==> src/rtl/regfile_mp.sv <==
// Multi-port integer register file: NRD registered read ports, NWR write
// ports, hardwired-zero x0, optional same-cycle write-to-read bypass.
module regfile_mp #(
  parameter int unsigned XW     = 32,
  parameter int unsigned NREGS  = 32,
  parameter int unsigned NRD    = 2,
  parameter int unsigned NWR    = 1,
  parameter int unsigned BYPASS = 1,
  parameter int unsigned AW     = $clog2(NREGS)
) (
  input  logic              clk,
  input  logic              rst_n,
  input  logic [NRD-1:0]    rd_en_ip,
  input  logic [NRD*AW-1:0] rd_addr_ip,
  output logic [NRD*XW-1:0] rd_data_op,
  input  logic [NWR-1:0]    wr_en_ip,
  input  logic [NWR*AW-1:0] wr_addr_ip,
  input  logic [NWR*XW-1:0] wr_data_ip
);

  // x0 has no storage; entries 1..NREGS-1 only
  logic [XW-1:0] regs [1:NREGS-1];

  // value each read port will load at the next edge
  logic [XW-1:0] rd_next [NRD];

  // storage update; later ports assign last so the higher index wins a conflict
  always_ff @(posedge clk) begin
    if (!rst_n) begin
      for (int r = 1; r < int'(NREGS); r++) begin
        regs[r] <= '0;
      end
    end else begin
      for (int w = 0; w < int'(NWR); w++) begin
        if (wr_en_ip[w] && (wr_addr_ip[w*AW +: AW] != '0)) begin
          regs[wr_addr_ip[w*AW +: AW]] <= wr_data_ip[w*XW +: XW];
        end
      end
    end
  end

  // read mux: x0 forced to zero, then stored value, then optional bypass
  always_comb begin
    for (int p = 0; p < int'(NRD); p++) begin
      rd_next[p] = '0;
      if (rd_addr_ip[p*AW +: AW] != '0) begin
        rd_next[p] = regs[rd_addr_ip[p*AW +: AW]];
        if (BYPASS != 0) begin
          for (int w = 0; w < int'(NWR); w++) begin
            if (wr_en_ip[w] && (wr_addr_ip[w*AW +: AW] == rd_addr_ip[p*AW +: AW])) begin
              rd_next[p] = wr_data_ip[w*XW +: XW];
            end
          end
        end
      end
    end
  end

  // registered read outputs; a disabled port holds its last value
  always_ff @(posedge clk) begin
    if (!rst_n) begin
      rd_data_op <= '0;
    end else begin
      for (int p = 0; p < int'(NRD); p++) begin
        if (rd_en_ip[p]) begin
          rd_data_op[p*XW +: XW] <= rd_next[p];
        end
      end
    end
  end

endmodule

==> config.mk <==
export PLATFORM = ihp-sg13g2
export DESIGN_NAME = regfile_mp
export DESIGN_NICKNAME = d
export VERILOG_FILES = /design/src/rtl/regfile_mp.sv
export SDC_FILE = /design/constraint.sdc
export NUM_CORES = 2
export LEC_CHECK = 0
export BUFFER_PORTS_ARGS = -buffer_cell sg13g2_buf_4
export CAP_MARGIN = 15
export CORE_AREA = 20 20 612 379
export CTS_BUF_LIST = sg13g2_buf_4 sg13g2_buf_8 sg13g2_buf_16
export CTS_CLUSTER_DIAMETER = 50
export DETAILED_ROUTE_END_ITERATION = 8
export DIE_AREA = 0 0 632 399
export PLACE_DENSITY_LB_ADDON = 0.25
export SYNTH_ARGS = -nofsm -noshare
export SYNTH_HDL_FRONTEND = slang
export SYNTH_SLANG_ARGS = --single-unit
export TNS_END_PERCENT = 20
==> constraint.sdc <==
create_clock -name clk -period 1.73 [get_ports clk]
set_input_delay 0.0865 -clock clk [delete_from_list [all_inputs] [get_ports clk]]
set_output_delay 0.0865 -clock clk [all_outputs]
set_load 0.01 [all_outputs]
Word-level counts from Yosys, hierarchy flattened
Memory sizes are Yosys's and may differ from the RTL's.
Index checks and enable logic that the tools add are counted.
{"block": "totals", "n_memories": 1, "input_bits": 52, "output_inout_bits": 64, "regBits": 64, "elab_cells": 23, "ramBits": 992}
{"block": "op_classes", "reduce_logical": 7, "muxes": 11, "eq_ne": 2}
{"memory": "regs", "words": 31, "width": 32, "rd": 2, "rd_ports_with_merged_regs": 0, "write_ports": 31, "line_no": "22", "text": "logic [XW-1:0] regs [1:NREGS-1];"}
{"operator": "$mux W32", "count": 5}
{"operator": "$reduce_or A32 Y1", "count": 1}
{"operator": "$reduce_bool A5 Y1", "count": 3}
{"operator": "$eq A5 B5 Y1", "count": 2}
{"operator": "$mux W1", "count": 5}
{"operator": "$mux W5", "count": 1}
{"operator": "$logic_and A1 B1 Y1", "count": 3}

Depth between registers and ports, before layout
{"block": "logic_depth", "ltp_word": 7, "ltp_mapped": 9, "mapped_depth_nobuf": 5}

Worst setup path after synthesis
Ideal clock, no wire load.
{"block": "synth_path", "kind": "input to register", "startpoint": "input port rd_addr_ip[1]", "endpoint": "register rd_data_op[10]", "required_ns": 1.605, "setup_ns": 0.125, "n_path_buf": 3, "cell_stages": 7, "t_arrival_ns": 0.955, "setup_slack_ns": 0.650, "cell_sequence": "buf_4 -> buf_8 -> buf_4 -> mux4_1 -> mux2_1 -> a221oi_1 -> o21ai_1"}
{"block": "synth_between", "elab_chain_len": 4, "elab_cells_between_ends": 6, "cone_classes": "eq/ne: 1; mux: 2; reduce/logical: 2; memory: 1"}
{"element": "from (decl)", "line_no": "14", "text": "input logic [NRD*AW-1:0] rd_addr_ip,"}
{"element": "parallel branches: the longest is 3 deep, another holds $mem_v2 Z31 W32"}
{"element": "$mux W32 (*)", "line_no": "46", "text": "if (rd_addr_ip[p*AW +: AW] != '0) begin"}
{"element": "to (signal, indexed assignment)", "line_no": "66", "text": "rd_data_op[p*XW +: XW] <= rd_next[p];"}
{"element": "to (decl)", "line_no": "15", "text": "output logic [NRD*XW-1:0] rd_data_op,"}
Every way passes the cells marked *.
A chain may end at the register's enable or synchronous reset.

==> results.cfg <==
[timing]
fmax_mhz = 581
min_period_over_period_pct = 99.5
tightest_slew_ns = 0.398
relSlewSlack_pct = 84.1
setup_violations = 0
min_period_ns = 1.72
drv_fanout = 1
hold_viol = 0
slew_violations = 0
setup_tns_ns = 0
finalClockSkew_ns = 0.0222
setup_ws_ns = 0.00803
rsz0062_at_grt = false

[clocking]
clk_pin_slew_ns = 0.02
ctsLongestPathBuffers = 4
cts_setup_buffers = 0
clkLatencyLatePin_ns = 0.44
htree_num_levels = 5
cts_tree = done
clock-root-buffer = buf_16
clock_sinks = 1056
numCtsBuffers = 194

[final_layout]
n_antenna_cell = 0
n_fill_cell = 10300
syn2layout_area_growth_pct = 17.1
final_nets = 8314
drive_above_1_share_pct = 9.65

[place]
gp_congestion = 0.547
io_buffers = 115
dpl_worst_slack_ns = 0.0172
place.detailed.hpwl_um = 247000

[grt]
grt_pass1_wl_um = 452000
antenna_found_initial = 1
grt_pass1_vias = 53800
grt_usage_pct = 15.8
grt_max_degree = 17
gr-total-overflow = 0

[pwr]
power_density_nw_per_um2 = 479
worst_ir_drop_vdd_mv = 21.3
power_leakage_nw = 5560

[synth]
synth.ff_latch_count = 1056
synthTopCellsByArea = dfrbpq_1 45%, nand2_1 12%, mux4_1 11%
avgSynthCellArea_um2 = 17.9
yosys.area.top_type_share_pct = 44.9
yosys_most_used_dff = dfrbpq_1
syn-instance-count = 6423
ys_warn_count = 2
synth_seq_area_share_pct = 44.9
post_synth_num_cell_types = 39
yosysTopAreaCell = dfrbpq_1
syn-cell-area_um2 = 115000

[worst_setup_path]
rr_worst_depth = 5
critPathCapture = regs[10][6]$_SDFFCE_PN0P_
crit_chain = dlygate4sd3_1 > buf_4 > nand4_1 > buf_1 > nor2_2 > buf_2 > buf_1 > nand2_1 > o21ai_1 > dlygate4sd3_1
required_ns = 2.05
crit_type = primary input to flop
crit_start = rst_n
critPathMaxStageDelay_ns = 0.38
regToRegSetupSlack_ns = 0.54
critical_path.slowest_cell = dlygate4sd3_1
endpoint_kind = flop
reg2reg_to = rd_data_op[4]$_SDFFE_PN0P_
r2r-start = regs[7][4]$_SDFFCE_PN0P_
arrival_ns = 2.04
cp-start-kind = primary input
cp_max_fo = 8

[status]
status = finished, violations left
violations = fanout limit

[routing]
metal4WireLength_um = 20600
wl_um = 318000
wl_per_cell_um = 38.2
ant_nets = 0
vias = 54800
first_pass_iters = 5
highest_layer = Metal5
drc = 0
drt_iter0_drc = 4192
metal2_length_um = 136000
dr_wl_metal3_um = 159000
vias_per_cell = 6.59

[die]
ioPinCount = 116
dieWidth_um = 632
die-area_um2 = 252000
die_h_um = 399
rows = 94
well_tap_count = 0
start_util_pct = 54.8
core_um2 = 210000

[hold_path]
hold_path.class = primary input to flop

[flow_run]
drv_cap = 0
==> metrics by stage <==
step	utilization, %	power (W)	cell area, um^2	hold WS, ns	std cells
global route	64.1	0.0657	135000	0.0683	8322
CTS	64.1	0.0643	135000	0.00740	8322
global placement	59.1	0.0377	124000	0.269	8031
finish	64.1	0.0646	135000	0.136	8322
detailed placement	59.1	0.0377	124000	0.276	8031
floorplan	-	0.0366	123000	0.261	7478
==> cell usage after synthesis (50+ instances only) <==
cell type,count
nand2_1,1975
o21ai_1,1152
dfrbpq_1,1056
mux4_1,344
mux2_1,336
buf_8,251
nand3_1,239
buf_1,217
buf_4,169
a22oi_1,92
buf_2,85
nor2_1,79
a221oi_1,75
nand4_1,52
inv_1,50
==> per-layer routing <==
metal / up-vias / GRT usage, %
Metal3: 2616 / 29.1
Metal5: - / 0.189
Metal2: 25900 / 33.1
Metal4: 126 / 0.978
Metal1: 26200 / -
==> critical path: cells and delay by family <==
family	cells	cell delay, ns
AO/OA/AOI/OAI	1	0.04
AND/OR/NAND/NOR	3	0.41
buffers and inverters	6	1.49
==> cells in the final DEF (no fill, tap or decap), types with 101 or more instances in the layout <==
master,instances
o21ai_1,1152
buf_8,101
tiehi,1056
buf_4,182
nand3_1,239
buf_2,231
buf_1,779
buf_16,214
mux4_1,344
nand2_1,1975
mux2_1,336
dfrbpq_1,1056
==> registers in the layout, summed over array words and instances (netlist names) <==
| register | count |
|---|---|
| regs | 992 |
| rd_data_op | 64 |
==> cells by family (layout without fill, tap and decap cells) <==
kind of cell           count (synthesis)  after routing  synth area share, %
XOR/XNOR                              10             10                0.126
AO/OA/AOI/OAI                       1354           1354                 11.2
flip-flops                          1056           1056                 44.9
other                                  1           1056              0.00630
AND/OR/NAND/NOR                     2536           2536                 17.1
buffers and inverters                786           1630                 10.0
multiplexers                         680            680                 16.7
==> how the worst min path moves through the flow <==
stage / start / to / cells after the start
after global routing: rd_en_ip[0] / rd_data_op[2]$_SDFFE_PN0P_ / 6
after floorplan: rd_data_op[0]$_SDFFE_PN0P_ / rd_data_op[0] / 0
after global placement: wr_data_ip[1] / regs[15][1]$_SDFFCE_PN0P_ / 3
final: wr_addr_ip[3] / regs[13][7]$_SDFFCE_PN0P_ / 5
after CTS: rd_en_ip[0] / rd_data_op[2]$_SDFFE_PN0P_ / 6
after detailed placement: wr_data_ip[1] / regs[11][1]$_SDFFCE_PN0P_ / 3
==> layout make-up <==
cell class / instances / area, um^2 / area share [%]
Clock buffer: 220 / 9780 / 7.25
Multi-Input combinational cell: 4580 / 51900 / 38.5
Timing Repair Buffer: 1322 / 13300 / 9.84
Tie cell: 1056 / 7660 / 5.68
Clock inverter: 36 / 252 / 0.187
Inverter: 52 / 290 / 0.215
Sequential cell: 1056 / 51700 / 38.4
==> where the power goes <==
group,internal [W],switching [W],total [W]
sequential,0.0334,0.000161,0.0335
combinational,0.00178,0.00236,0.00414
clock,0.0182,0.00873,0.0270
total,0.0534,0.0113,0.0646
==> what timing repair did <==
item	CTS	global route
hold buffers	35	0
endpoints found under the hold margin	611	0
resized for setup	0	1
endpoints found under the setup margin	0	1
Power figures use the tool's default switching activity.
